==> src/rtl/hazard_forward_ctrl_pkg.sv <==
// Shared definitions for the hazard/forwarding controller: operand-mux select codes,
// controller FSM encodings and the in-flight destination scoreboard entry.
package hazard_forward_ctrl_pkg;

  localparam int SB_ADDR_W = 5;

  localparam logic [1:0] FWD_RF     = 2'b00;
  localparam logic [1:0] FWD_EXMEM  = 2'b01;
  localparam logic [1:0] FWD_MEMWB  = 2'b10;
  localparam logic [1:0] FWD_WBHOLD = 2'b11;

  typedef enum logic [1:0] {
    ST_RUN   = 2'd0,
    ST_STALL = 2'd1,
    ST_FLUSH = 2'd2
  } hz_state_e;

  typedef struct packed {
    logic                 valid;
    logic [SB_ADDR_W-1:0] dst;
    logic                 load;
  } sb_entry_t;

  function automatic logic sb_hit(input sb_entry_t e, input logic [SB_ADDR_W-1:0] r);
    return e.valid && (e.dst == r);
  endfunction

endpackage

==> src/rtl/hazard_forward_ctrl_fwd_select.sv <==
// Priority compare of one source register against the EX/MEM/WB producers;
// the nearest producer wins and register 0 never forwards.
module fwd_select
  import hazard_forward_ctrl_pkg::*;
(
  input  logic [SB_ADDR_W-1:0] src_i,
  input  sb_entry_t            ex_i,
  input  sb_entry_t            mem_i,
  input  sb_entry_t            wb_i,
  output logic [1:0]           sel_o
);

  always_comb begin
    sel_o = FWD_RF;
    if (src_i != '0) begin
      if (sb_hit(ex_i, src_i))       sel_o = FWD_EXMEM;
      else if (sb_hit(mem_i, src_i)) sel_o = FWD_MEMWB;
      else if (sb_hit(wb_i, src_i))  sel_o = FWD_WBHOLD;
    end
  end

endmodule

==> src/rtl/hazard_forward_ctrl.sv <==
// Hazard/forwarding controller for the 5-stage pipeline: tracks in-flight destinations,
// registers EX operand-mux selects, and issues load-use stalls and taken-branch flushes.
module hazard_forward_ctrl
  import hazard_forward_ctrl_pkg::*;
#(
  parameter int REG_ADDR_W = SB_ADDR_W,
  parameter int CNT_W      = 32
) (
  input  logic                  Clk,
  input  logic                  Reset,
  input  logic                  ID_Valid,
  input  logic [REG_ADDR_W-1:0] ID_Rs,
  input  logic [REG_ADDR_W-1:0] ID_Rt,
  input  logic                  ID_UsesRs,
  input  logic                  ID_UsesRt,
  input  logic [REG_ADDR_W-1:0] ID_Dst,
  input  logic                  ID_RegWrite,
  input  logic                  ID_MemRead,
  input  logic                  EX_BranchTaken,
  output logic                  PC_Write,
  output logic                  IFID_Write,
  output logic                  IFID_Flush,
  output logic                  IDEX_Bubble,
  output logic [1:0]            ForwardA,
  output logic [1:0]            ForwardB,
  output logic [CNT_W-1:0]      StallCount,
  output logic [CNT_W-1:0]      FlushCount,
  output logic [1:0]            Dbg_State
);

  hz_state_e        state_q, state_d;
  sb_entry_t        ex_q, mem_q, wb_q, id_ent;
  logic [1:0]       fwd_a_q, fwd_a_d, fwd_b_q, fwd_b_d;
  logic [1:0]       sel_a, sel_b;
  logic [CNT_W-1:0] stall_cnt_q, stall_cnt_d, flush_cnt_q, flush_cnt_d;
  logic             load_use;

  fwd_select u_fwd_a (.src_i(ID_Rs), .ex_i(ex_q), .mem_i(mem_q), .wb_i(wb_q), .sel_o(sel_a));
  fwd_select u_fwd_b (.src_i(ID_Rt), .ex_i(ex_q), .mem_i(mem_q), .wb_i(wb_q), .sel_o(sel_b));

  assign load_use = ID_Valid && ex_q.valid && ex_q.load && (ex_q.dst != '0) &&
                    ((ID_UsesRs && (ID_Rs == ex_q.dst)) || (ID_UsesRt && (ID_Rt == ex_q.dst)));

  // Hazard outputs follow the next-state decision so the stall/flush acts this cycle;
  // Reset forces the idle values even though it is sampled combinationally here.
  always_comb begin
    state_d     = ST_RUN;
    PC_Write    = 1'b1;
    IFID_Write  = 1'b1;
    IFID_Flush  = 1'b0;
    IDEX_Bubble = 1'b0;
    if (!Reset && (state_q == ST_RUN)) begin
      if (EX_BranchTaken) state_d = ST_FLUSH;
      else if (load_use)  state_d = ST_STALL;
    end
    case (state_d)
      ST_STALL: begin
        PC_Write    = 1'b0;
        IFID_Write  = 1'b0;
        IDEX_Bubble = 1'b1;
      end
      ST_FLUSH: begin
        IFID_Flush  = 1'b1;
        IDEX_Bubble = 1'b1;
      end
      default: ;
    endcase
  end

  always_comb begin
    id_ent.valid = ID_Valid && ID_RegWrite && !IDEX_Bubble;
    id_ent.dst   = ID_Dst;
    id_ent.load  = ID_MemRead;
    fwd_a_d      = (IDEX_Bubble || !ID_Valid) ? FWD_RF : sel_a;
    fwd_b_d      = (IDEX_Bubble || !ID_Valid) ? FWD_RF : sel_b;
  end

  always_comb begin
    stall_cnt_d = stall_cnt_q;
    flush_cnt_d = flush_cnt_q;
    if ((state_d == ST_STALL) && (stall_cnt_q != '1)) stall_cnt_d = stall_cnt_q + CNT_W'(1);
    if ((state_d == ST_FLUSH) && (flush_cnt_q != '1)) flush_cnt_d = flush_cnt_q + CNT_W'(1);
  end

  always_ff @(posedge Clk or posedge Reset) begin
    if (Reset) begin
      state_q     <= ST_RUN;
      ex_q        <= '0;
      mem_q       <= '0;
      wb_q        <= '0;
      fwd_a_q     <= FWD_RF;
      fwd_b_q     <= FWD_RF;
      stall_cnt_q <= '0;
      flush_cnt_q <= '0;
    end else begin
      state_q     <= state_d;
      ex_q        <= id_ent;
      mem_q       <= ex_q;
      wb_q        <= mem_q;
      fwd_a_q     <= fwd_a_d;
      fwd_b_q     <= fwd_b_d;
      stall_cnt_q <= stall_cnt_d;
      flush_cnt_q <= flush_cnt_d;
    end
  end

  assign ForwardA   = fwd_a_q;
  assign ForwardB   = fwd_b_q;
  assign StallCount = stall_cnt_q;
  assign FlushCount = flush_cnt_q;
  assign Dbg_State  = state_q;

endmodule

==> config.mk <==
export PLATFORM = ihp-sg13g2
export DESIGN_NAME = hazard_forward_ctrl
export DESIGN_NICKNAME = d
export VERILOG_FILES = /design/src/rtl/hazard_forward_ctrl_pkg.sv /design/src/rtl/hazard_forward_ctrl_fwd_select.sv /design/src/rtl/hazard_forward_ctrl.sv
export SDC_FILE = /design/constraint.sdc
export NUM_CORES = 1
export LEC_CHECK = 0
export BUFFER_PORTS_ARGS = -buffer_cell sg13g2_buf_2
export CORE_ASPECT_RATIO = 0.8
export CORE_UTILIZATION = 43
export CTS_CLUSTER_DIAMETER = 40
export DETAILED_ROUTE_END_ITERATION = 10
export PLACE_DENSITY = 0.77
export SLEW_MARGIN = 20
export SYNTH_ARGS = -nofsm -noshare
export SYNTH_HDL_FRONTEND = slang
export SYNTH_HIERARCHICAL = 1
export SYNTH_SLANG_ARGS = --single-unit
==> constraint.sdc <==
create_clock -name Clk -period 2.2 [get_ports Clk]
set_clock_uncertainty 0.15 [all_clocks]
set_input_delay 0.33 -clock Clk [delete_from_list [all_inputs] [get_ports Clk]]
set_output_delay 0.33 -clock Clk [all_outputs]
set_load 0.01 [all_outputs]
Word level (Yosys, flattened, before mapping)
Cells that the tools add are included.
{ "classes": {"n_eq_ne": 12, "add_sub_neg": 2, "shifts": 0, "mul": 0, "n_lt_le_gt_ge": 0, "div_mod_pow": 0, "mux": 16, "n_reduce_logical": 27, "n_bitwise": 0} }
{ "ops": {"columns": ["op", "n"], "rows": [
  ["$add A32 B1 Y32 const B", 2],
  ["$ne A32 B32 Y1 const B", 2],
  ["$eq A5 B5 Y1", 8],
  ["$mux W2", 12],
  ["$logic_and A1 B1 Y1", 17],
  ["$reduce_bool A5 Y1", 3],
  ["$mux W1", 4],
  ["$logic_not A1 Y1", 3],
  ["$eq A2 B1 Y1 const B", 1],
  ["$eq A2 B2 Y1 const B", 1],
  ["$logic_not A2 Y1", 1],
  ["$logic_or A1 B1 Y1", 2],
  ["$reduce_or A2 Y1", 1]
]} }
{ "totals": {"regBits": 89, "ram_bits": 0, "rom_bits": 0, "latchBits": 0, "memories": 0, "wordCells": 69, "in_bits": 23, "out_inout_bits": 74} }

Logic depth before layout (Yosys ltp)
Gate-level depths: netlist of run 1.
{ "depth": {"depth_word": 12, "ltp_mapped": 8, "ltp_nobuf": 7} }

Modules after synthesis
Netlist of run 1, hierarchy kept.
{ "by_module_without_submodules": {"columns": ["module", "area_per_inst_um2", "cells_per_inst", "instances", "seq_area_each_um2"], "rows": [
  ["hazard_forward_ctrl", 7230.3, 340, 1, 4458.0],
  ["fwd_select", 381.0, 29, 2, 0.0]
]} }

Worst setup path before layout of run 1
No wires, ideal clock.
{ "synth_path": {"kind": "input to output", "startpoint": "input ID_Rt[3]", "endpoint": "output PC_Write", "slack_ps": 658, "stages": 7, "t_arrival_ps": 1062, "t_required_ps": 1720, "path_buffers": 2, "path_cell_list": "xor2_1 > nor4_2 > a22oi_1 > nor2b_2 > inv_4 > buf_4 > buf_1"} }
{ "synth_via": {"elab_chain_cells": 9} }
{ "synth_lines": {"columns": ["element", "line_no", "source"], "rows": [
  ["start, declared", "hazard_forward_ctrl.sv:13", "input logic [REG_ADDR_W-1:0] ID_Rt,"],
  ["$eq A5 B5 Y1", "hazard_forward_ctrl.sv:42", "((ID_UsesRs && (ID_Rs == ex_q.dst)) || (ID_UsesRt && (ID_Rt == ex_q.dst)));"],
  ["$logic_and A1 B1 Y1", "hazard_forward_ctrl.sv:42", null],
  ["$logic_or A1 B1 Y1", "hazard_forward_ctrl.sv:42", null],
  ["$logic_and A1 B1 Y1", "hazard_forward_ctrl.sv:41", "assign load_use = ID_Valid && ex_q.valid && ex_q.load && (ex_q.dst != '0) &&"],
  ["$mux W1", "hazard_forward_ctrl.sv:54", "else if (load_use) state_d = ST_STALL;"],
  ["$mux W2", "hazard_forward_ctrl.sv:53", "if (EX_BranchTaken) state_d = ST_FLUSH;"],
  ["$mux W2", "hazard_forward_ctrl.sv:52", "if (!Reset && (state_q == ST_RUN)) begin"],
  ["net state_d[0]", "hazard_forward_ctrl.sv:31", "hz_state_e state_q, state_d;"],
  ["$eq A2 B1 Y1", null, null],
  ["$mux W1", null, null],
  ["end, declared", "hazard_forward_ctrl.sv:20", "output logic PC_Write,"]
]} }
The timed path passes the listed nets, and every way through them passes these cells.

Final worst setup path of run 1
{ "layout_path": {"startpoint": "register ex_q[3] (netlist name)", "endpoint": "output IDEX_Bubble"} }
{ "layout_via": {"elab_chain_cells": 10, "elab_cells_between_ends": 15, "cone_classes": "eq/ne (4); mux (4); reduce/logical (7)"} }
{ "layout_lines": {"columns": ["element", "line_no", "source"], "rows": [
  ["start, declared", "hazard_forward_ctrl.sv:32", "sb_entry_t ex_q, mem_q, wb_q, id_ent;"],
  ["start signal, assigned", "hazard_forward_ctrl.sv:97", "ex_q <= id_ent;"],
  ["$eq A5 B5 Y1", "hazard_forward_ctrl.sv:42", null],
  ["$logic_and A1 B1 Y1", "hazard_forward_ctrl.sv:42", null],
  ["$logic_or A1 B1 Y1", "hazard_forward_ctrl.sv:42", null],
  ["$logic_and A1 B1 Y1 (*)", "hazard_forward_ctrl.sv:41", null],
  ["$mux W1 (*)", "hazard_forward_ctrl.sv:54", null],
  ["$mux W2 (*)", "hazard_forward_ctrl.sv:53", null],
  ["$mux W2 (*)", "hazard_forward_ctrl.sv:52", null],
  ["net state_d[0]", "hazard_forward_ctrl.sv:31", null],
  ["$eq A2 B1 Y1 / $eq A2 B2 Y1 (equally long branches)", "hazard_forward_ctrl.sv:56", "case (state_d)"],
  ["$reduce_or A2 Y1 (no source line) (*)", null, null],
  ["$mux W1 (*)", "hazard_forward_ctrl.sv:56", null],
  ["end, declared", "hazard_forward_ctrl.sv:23", "output logic IDEX_Bubble,"]
]} }
The timed path passes the listed nets; every way through them passes the cells marked *.

==> qor.yml, run 1 <==
post-route-drc-count: 0
clk_pin_slew_ns: 0.03
min_path_type: "input pin to flop"
gp_congestion: 0.505
placement.setup.worst_slack_ns: 0.316
num_vias: 3299
grt_pass1_wl_mm: 22.9
syn_area_um2: 7890
cts_root_buf: "buf_8"
cts_resized: 0
clk_latency_ns: 0.29
finalSetupTns_ns: 0
relSlewSlack_pct: 88.4
cts_max_level: 4
cp.buffers_inverters: 3
drv_slew: 0
cp-end-kind: "primary output"
max-vdd-ir-drop_v: 0.00914
stdcell_count: 541
antenna_found_initial: 0
ys_warn_count: 5
hpwl_mm: 11.5
overflow: 0
finalCritPeriodShare_pct: 87.5
path_max_fanout: 8
cts_buffers: 17
synth_nets: 419
path_delay_family: "simple AND/OR/NAND/NOR gates"
setup_slack_ns: 0.276
power.leakage_nw: 563
layout.nets: 559
viasPerCell: 6.10
fmax_mhz: 520
worstPathRequired_ns: 1.72
rsz0062_at_grt: "false"
drt-initial-drc-count: 139
syn_inst: 396
final_cell_mix: "buf_2, dfrbpq_1, xor2_1"
violations: "fanout limit"
worstMarginPinSlew_ns: 0.291
finalSetupViolCount: 0
min_period_ns: 1.92
initial_core_util_pct: 44.6
ant_nets: 0
layout-drive-gt1-share_pct: 24.6
grt_pass1_vias: 3483
cts.sinks: 89
hold_path_depth: 2
status: "finished with violations"
cp_data_arrival_time_ns: 1.44
drv_fanout: 1
cpMaxStageDelayCell: "dfrbpq_1"
cp-start-kind: "flop"
path_cells: "xor2_1 -> nor4_2 -> a22oi_1 -> nor2b_2 -> inv_4 -> buf_1 -> nand2_1 -> buf_2"
drv_cap: 0
reg2reg_depth: 7
drt_pass1_iterations: 4
die_y_um: 156
area_growth_pct: 23.6
hold_viol: 0
fillCellCount: 931
cts_buffer_depth: 2
cts_tree: "built"
fp.dieW_um: 186
io_pins: 97
dieArea_um2: 29100
max_stage_delay_ns: 0.28
path_depth: 8
p_per_area_nw_per_um2: 418
tap_cells: 0
dp.cells: 511
n_antenna_cell: 0
worst-setup-path-type: "flop to primary output"
rows: 31
postCtsSetupBuffers: 0
routedWlPerCell_um: 26.7
core_area_um2: 17700
final_common_cell: "buf_2"
portBuffers: 96
syn_area_per_cell_um2: 19.9
grt_usage_pct: 6.80
drt_wl_total_mm: 14.4
fin_util_pct: 55.1
grt_max_degree: 17
## final cells by class
| type | instances | area [um2] | share of cell area [%] |
|---|---|---|---|
| clock buffers | 17 | 749 | 7.68 |
| clock inverters | 7 | 38.1 | 0.391 |
| inverters | 16 | 94.3 | 0.967 |
| multi-input cells | 286 | 3370 | 34.5 |
| flip-flops and latches | 89 | 4360 | 44.7 |
| repair buffers | 126 | 1150 | 11.8 |
## sequential cells by signal (all words and copies together), names as in the netlist
register    cells
FlushCount     32
StallCount     32
ex_q            7
mem_q           6
wb_q            6
Dbg_State       2
ForwardA        2
ForwardB        2
## report_power, final
group	total (mW)	internal, mW	switching, mW
Clock	1.59	1.10	0.490
Combinational	0.200	0.100	0.0995
Sequential	2.29	2.23	0.0533
## final timing paths
kind / slack, ns / end / from
worst max-delay path: 0.28 / IDEX_Bubble / ex_q[3]$_DFF_PP0_
worst min-delay path: 0.06 / ex_q[6]$_DFF_PP0_ / ID_RegWrite
worst max register to register: 0.50 / StallCount[5]$_DFFE_PP0P_ / StallCount[8]$_DFFE_PP0P_
worst min register to register: 0.08 / wb_q[6]$_DFF_PP0_ / mem_q[6]$_DFF_PP0_
max in group asynchronous: 1.21 / StallCount[25]$_DFFE_PP0P_ / Reset
min in group asynchronous: 0.30 / ex_q[0]$_DFF_PP0_ / Reset
## metrics by stage
| step | hold slack, ns | total power, mW | cell area, um2 |
|---|---|---|---|
| after floorplan | 0.0526 | 2.40 | 7900 |
| after global placement | 0.0761 | 2.49 | 8870 |
| after detailed placement | 0.0755 | 2.50 | 8870 |
| after CTS | 0.0461 | 4.11 | 9750 |
| after global routing | 0.0499 | 4.19 | 9750 |
| final | 0.0579 | 4.07 | 9750 |
## repair_timing
item                                    4_1_cts  5_1_grt
endpoints found under the setup margin        0        0
endpoints found under the hold margin         6        0
hold buffers                                  6        0
## per-layer routing
layer / up-vias / routed length (um) / track usage [%]
Metal2: 1513 / 7840 / 17.3
Metal4: 0 / 313 / 0.0923
Metal1: 1727 / - / -
Metal3: 59 / 6290 / 10.5
Metal5: - / 0 / 0
No activity file was read; power rests on OpenSTA's default activity.
==> run 2, diff against run 1 <==
--- a/config.mk
+++ b/config.mk
@@ -10,6 +10,7 @@
 export CORE_UTILIZATION = 43
 export CTS_CLUSTER_DIAMETER = 40
 export DETAILED_ROUTE_END_ITERATION = 10
+export MAX_ROUTING_LAYER = Metal4
 export PLACE_DENSITY = 0.77
 export SLEW_MARGIN = 20
 export SYNTH_ARGS = -nofsm -noshare
==> run 2 against run 1 <==
  * The flow still finishes with violations (fanout limit)
  * Worst setup slack worse by 0.0012 ns
  * Critical path depth stayed put
  * Flip-flop and latch count stayed put
  * Via count is 0.21% lower
  * Cell count stayed put
  * Wire length hardly changed
  * Clock power hardly changed
  * Critical path type unchanged
  * Largest cell class unchanged
==> qor.yml, run 2 (synthesis results as in run 1) <==
fmax_mhz: 519  # about the same
cp-start-kind: "flop"
status: "finished with violations"
drt-initial-drc-count: 128  # -7.9%
fp.dieW_um: 186  # unchanged
max-vdd-ir-drop_v: 0.00914  # about the same
cts_root_buf: "buf_8"
p_per_area_nw_per_um2: 418  # about the same
tap_cells: 0  # unchanged
multiInputGateArea_um2: 3370  # unchanged
io_pins: 97  # unchanged
cpMaxStageDelayCell: "dfrbpq_1"
final_cell_mix: "buf_2, dfrbpq_1, xor2_1"
worstMarginPinSlew_ns: 0.291  # +0.000494 ns
path_cells: "xor2_1 -> nor4_2 -> a22oi_1 -> nor2b_2 -> inv_4 -> buf_1 -> nand2_1 -> buf_2"
worst-setup-path-type: "flop to primary output"
stdcell_count: 541  # unchanged
drt_wl_total_mm: 14.4  # about the same
grt_pass1_vias: 3483  # unchanged
viasPerCell: 6.09  # -0.21%
clk_latency_ns: 0.29  # about the same
internal-power_mw: 3.43  # about the same
num_vias: 3292  # -0.21%
cts_buffer_depth: 2  # unchanged
clk_pin_slew_ns: 0.03  # about the same
finalCritPeriodShare_pct: 87.5  # about the same
path_max_fanout: 8  # unchanged
cp_data_arrival_time_ns: 1.45  # about the same
worstPathRequired_ns: 1.72  # about the same
die_y_um: 156  # unchanged
layout.nets: 559  # unchanged
max_stage_delay_ns: 0.28  # about the same
grt_usage_pct: 9.40  # +2.6 points
switching_share_pct: 15.8  # about the same
seq_power_share_pct: 56.2  # about the same
power_frac_comb_pct: 4.9  # about the same
fillCellCount: 931  # unchanged
cts_max_level: 4  # unchanged
area_growth_pct: 23.6  # unchanged
cts_buffers: 17  # unchanged
cp-end-kind: "primary output"
drv_fanout: 1  # unchanged
grt_max_degree: 17  # unchanged
power.leakage_nw: 563  # unchanged
violations: "fanout limit"
cts.sinks: 89  # unchanged
hpwl_mm: 11.5  # unchanged
rsz0062_at_grt: "false"
regArea_um2: 4360  # unchanged
antenna_found_initial: 0  # unchanged
min_period_ns: 1.93  # +0.00121 ns
power_frac_clock_pct: 38.9  # about the same
cts_tree: "built"
dp.cells: 511  # unchanged
hold_viol: 0  # unchanged
drv_cap: 0  # unchanged
grt_pass1_wl_mm: 22.9  # +0.25%
ant_nets: 0  # unchanged
cp-startpoint: "ex_q[3]$_DFF_PP0_"
relSlewSlack_pct: 88.4  # about the same
dieArea_um2: 29100  # unchanged
rr_startpoint: "ex_q[3]$_DFF_PP0_"
min_path_type: "input pin to flop"
drv_slew: 0  # unchanged
n_antenna_cell: 0  # unchanged
routedWlPerCell_um: 26.7  # about the same
finalSetupViolCount: 0  # unchanged
net-switching-power_mw: 0.642  # about the same
portBuffers: 96  # unchanged
final_common_cell: "buf_2"
rows: 31  # unchanged
layout-drive-gt1-share_pct: 24.6  # unchanged
finalSetupTns_ns: 0  # unchanged
core_area_um2: 17700  # unchanged
post-route-drc-count: 0  # unchanged
gp_congestion: 0.628  # +24%
worstHoldStart: "ID_RegWrite"
drt_pass1_iterations: 4  # unchanged
overflow: 0  # unchanged
initial_core_util_pct: 44.6  # unchanged
==> run 2: cell counts in the layout (fill, tap and decap cells not counted) <==
No cell type changed its count.
==> run 2: cell type report <==
class                      instances  share of cell area (%)
clock inverter                     7                   0.391
inverter                          16                   0.967
clock buffer                      17                    7.68
multi-input combinational        286                    34.5
sequential                        89                    44.7
timing repair buffer             126                    11.8
==> run 2: final timing paths <==
kind	endpoint	slack, ns	cells past startpoint
max in group asynchronous	StallCount[25]$_DFFE_PP0P_	1.20	5
setup / recovery	IDEX_Bubble	0.27	8
hold / removal	ex_q[6]$_DFF_PP0_	0.06	2
min in group asynchronous	ex_q[0]$_DFF_PP0_	0.31	3
hold reg to reg	wb_q[6]$_DFF_PP0_	0.08	0
setup reg to reg	StallCount[19]$_DFFE_PP0P_	0.49	9
==> run 2: what timing repair did <==
action	CTS	global route
endpoints found under the hold margin	6	0
setup buffers	0	0
endpoints found under the setup margin	0	0
gates resized for setup	0	0
hold buffers	6	0
==> run 2: power by group through the flow <==
stage	registers [mW]	logic (mW)	clock network [mW]
finish	2.29	0.200	1.59
global route	2.29	0.223	1.67
CTS	2.29	0.203	1.62
detailed placement	2.31	0.196	0
global placement	2.30	0.191	0
floorplan	2.30	0.0993	0
==> run 2: per-stage QoR <==
step / power [mW] / utilization (%) / instance area, um2 / setup WS, ns / hold WS [ns]
2_1_floorplan: 2.40 / - / 7900 / 0.658 / 0.0526
3_3_place_gp: 2.49 / 50.1 / 8870 / 0.358 / 0.0761
3_5_place_dp: 2.50 / 50.1 / 8870 / 0.316 / 0.0755
4_1_cts: 4.11 / 55.1 / 9750 / 0.239 / 0.0461
5_1_grt: 4.19 / 55.1 / 9750 / 0.117 / 0.0524
6_report: 4.07 / 55.1 / 9750 / 0.275 / 0.0580
==> run 2: worst max-delay path: cells and delay by family, from the launching register on <==
family / cells / cell delay [ns]
AO/OA/AOI/OAI: 1 / 0.10
XOR/XNOR: 1 / 0.14
buffers and inverters: 3 / 0.32
flip-flops: 1 / 0.28
AND/OR/NAND/NOR: 3 / 0.34
==> run 2: layer usage <==
metal   up-vias  global-route usage, %  wire length (um)
Metal5        -                      -                 0
Metal3       54                   10.5              6260
Metal2     1509                   17.3              7900
Metal1     1729                      -                 -
Metal4        0                 0.0923               281
==> run 3, diff against run 2 <==
--- a/config.mk
+++ b/config.mk
@@ -12,6 +12,7 @@
 export DETAILED_ROUTE_END_ITERATION = 10
 export MAX_ROUTING_LAYER = Metal4
 export PLACE_DENSITY = 0.77
+export SETUP_SLACK_MARGIN = 0.3
 export SLEW_MARGIN = 20
 export SYNTH_ARGS = -nofsm -noshare
 export SYNTH_HDL_FRONTEND = slang
==> run 3 against run 2 <==
  * The run still ends with fanout limit unresolved
  * Core utilization up 0.092 points
  * Critical path depth unchanged
  * Die area unchanged
  * Power is essentially flat
  * Largest power group unchanged
==> qor.yml, run 3 (synthesis results as in run 1) <==
die_y_um: 156  # unchanged
portBuffers: 96  # unchanged
path_depth: 8  # unchanged
grt_pass1_vias: 3479  # -0.11%
drv_slew: 0  # unchanged
power_frac_comb_pct: 4.9  # about the same
viasPerCell: 6.07  # -0.21%
worstPathRequired_ns: 1.72  # about the same
hold_path_depth: 2  # unchanged
path_cells: "xor2_1 -> nor4_2 -> a22oi_1 -> nor2b_2 -> inv_4 -> buf_4 -> nand2_1 -> buf_2"
path_max_fanout: 8  # unchanged
placed_area_um2: 8870  # unchanged
status: "finished with violations"
cp-end-kind: "primary output"
cp.buffers_inverters: 3  # unchanged
drv_fanout: 1  # unchanged
final_common_cell: "buf_2"
cpMaxStageDelayCell: "dfrbpq_2"
layout.nets: 559  # unchanged
violations: "fanout limit"
hpwl_mm: 11.5  # unchanged
min_period_ns: 1.78  # -0.150 ns
ant_nets: 0  # unchanged
cts_max_level: 4  # unchanged
cp-start-kind: "flop"
grt_usage_pct: 9.41  # about the same
cts_buffer_depth: 2  # unchanged
area_growth_pct: 23.8
finalCritPeriodShare_pct: 80.7  # -6.8 points
drt-initial-drc-count: 135  # +5.5%
n_antenna_cell: 0  # unchanged
drt_pass1_iterations: 4  # unchanged
net-switching-power_mw: 0.643  # about the same
drv_cap: 0  # unchanged
relSlewSlack_pct: 88.3  # -0.12 points
seq_power_share_pct: 56.2  # about the same
postCtsSetupBuffers: 0  # unchanged
max-vdd-ir-drop_v: 0.00914  # about the same
clk_pin_slew_ns: 0.03  # about the same
switching_share_pct: 15.8  # about the same
cts_buffers: 17  # unchanged
fmax_mhz: 563  # +8.4%
initial_core_util_pct: 44.6  # unchanged
rows: 31  # unchanged
final_area_um2: 9770  # +0.17%
finalSetupViolCount: 0  # unchanged
min_path_type: "input pin to flop"
cp_data_arrival_time_ns: 1.30  # -0.15 ns
internal-power_mw: 3.43  # about the same
post-route-drc-count: 0  # unchanged
p_per_area_nw_per_um2: 417  # -0.12%
clk_latency_ns: 0.29  # about the same
grt_pass1_wl_mm: 22.9  # about the same
power_frac_clock_pct: 38.9  # about the same
finalSetupTns_ns: 0  # unchanged
cts_root_buf: "buf_8"
cts.sinks: 89  # unchanged
io_pins: 97  # unchanged
core_area_um2: 17700  # unchanged
reg2reg_depth: 7  # -2
grt_max_degree: 17  # unchanged
gp_congestion: 0.628  # unchanged
num_vias: 3285  # -0.21%
hold_viol: 0  # unchanged
overflow: 0  # unchanged
tap_cells: 0  # unchanged
path_delay_family: "simple AND/OR/NAND/NOR gates"
rsz0062_at_grt: "false"
dieArea_um2: 29100  # unchanged
drt_wl_total_mm: 14.5  # +0.25%
worst-setup-path-type: "flop to primary output"
hold_ws_ns: 0.0580  # +0.00000310 ns
routedWlPerCell_um: 26.8  # +0.25%
fp.dieW_um: 186  # unchanged
antenna_found_initial: 0  # unchanged
final_cell_mix: "buf_2, dfrbpq_1, xor2_1"
cts_tree: "built"
fillCellCount: 931  # unchanged
max_stage_delay_ns: 0.22  # -0.06 ns
power.leakage_nw: 562  # -0.12%
worstMarginPinSlew_ns: 0.294  # +0.00293 ns
layout-drive-gt1-share_pct: 25.7  # +1.1 points
-- run 3: path summary, 6_finish.rpt --
check | start | to | slack (ns)
worst max-delay path | ex_q[4]$_DFF_PP0_ | IDEX_Bubble | 0.42
worst min-delay path | ID_RegWrite | ex_q[6]$_DFF_PP0_ | 0.06
worst max register to register | StallCount[8]$_DFFE_PP0P_ | StallCount[5]$_DFFE_PP0P_ | 0.50
worst min register to register | mem_q[6]$_DFF_PP0_ | wb_q[6]$_DFF_PP0_ | 0.08
max in group asynchronous | Reset | StallCount[25]$_DFFE_PP0P_ | 1.20
min in group asynchronous | Reset | ex_q[0]$_DFF_PP0_ | 0.31
-- run 3: per-stage QoR --
step	setup slack [ns]	total power, mW	utilization (%)	instances
4_1_cts	0.304	4.11	55.1	541
5_1_grt	0.302	4.19	55.1	541
2_1_floorplan	0.658	2.40	-	396
3_3_place_gp	0.358	2.49	50.1	511
6_report	0.424	4.08	55.1	541
3_5_place_dp	0.316	2.50	50.1	511
-- run 3: power by group through the flow --
stage / Sequential, mW / Clock [mW] / Combinational (mW)
3_3_place_gp: 2.30 / 0 / 0.191
2_1_floorplan: 2.30 / 0 / 0.0993
6_report: 2.29 / 1.59 / 0.200
5_1_grt: 2.29 / 1.67 / 0.223
3_5_place_dp: 2.31 / 0 / 0.196
4_1_cts: 2.29 / 1.62 / 0.203
-- run 3: timing repair --
item	CTS	global route
endpoints found under the setup margin	2	2
gates resized for setup	4	3
hold buffers	6	0
pin swaps	0	2
hold endpoints to repair	6	0
-- run 3: layer usage --
layer	wire length (um)	vias to the layer above	GRT usage, %
Metal2	7950	1510	17.3
Metal3	6280	47	10.5
Metal4	253	0	0.0923
Metal1	-	1728	-
Metal5	0	-	-
-- run 3: final cells by class --
cell class / instances / area, um2 / area share, %
Timing Repair Buffer: 126 / 1160 / 11.8
Clock buffer: 17 / 749 / 7.67
Clock inverter: 7 / 38.1 / 0.390
Sequential cell: 89 / 4370 / 44.7
Multi-Input combinational cell: 286 / 3370 / 34.4
Inverter: 16 / 94.3 / 0.966
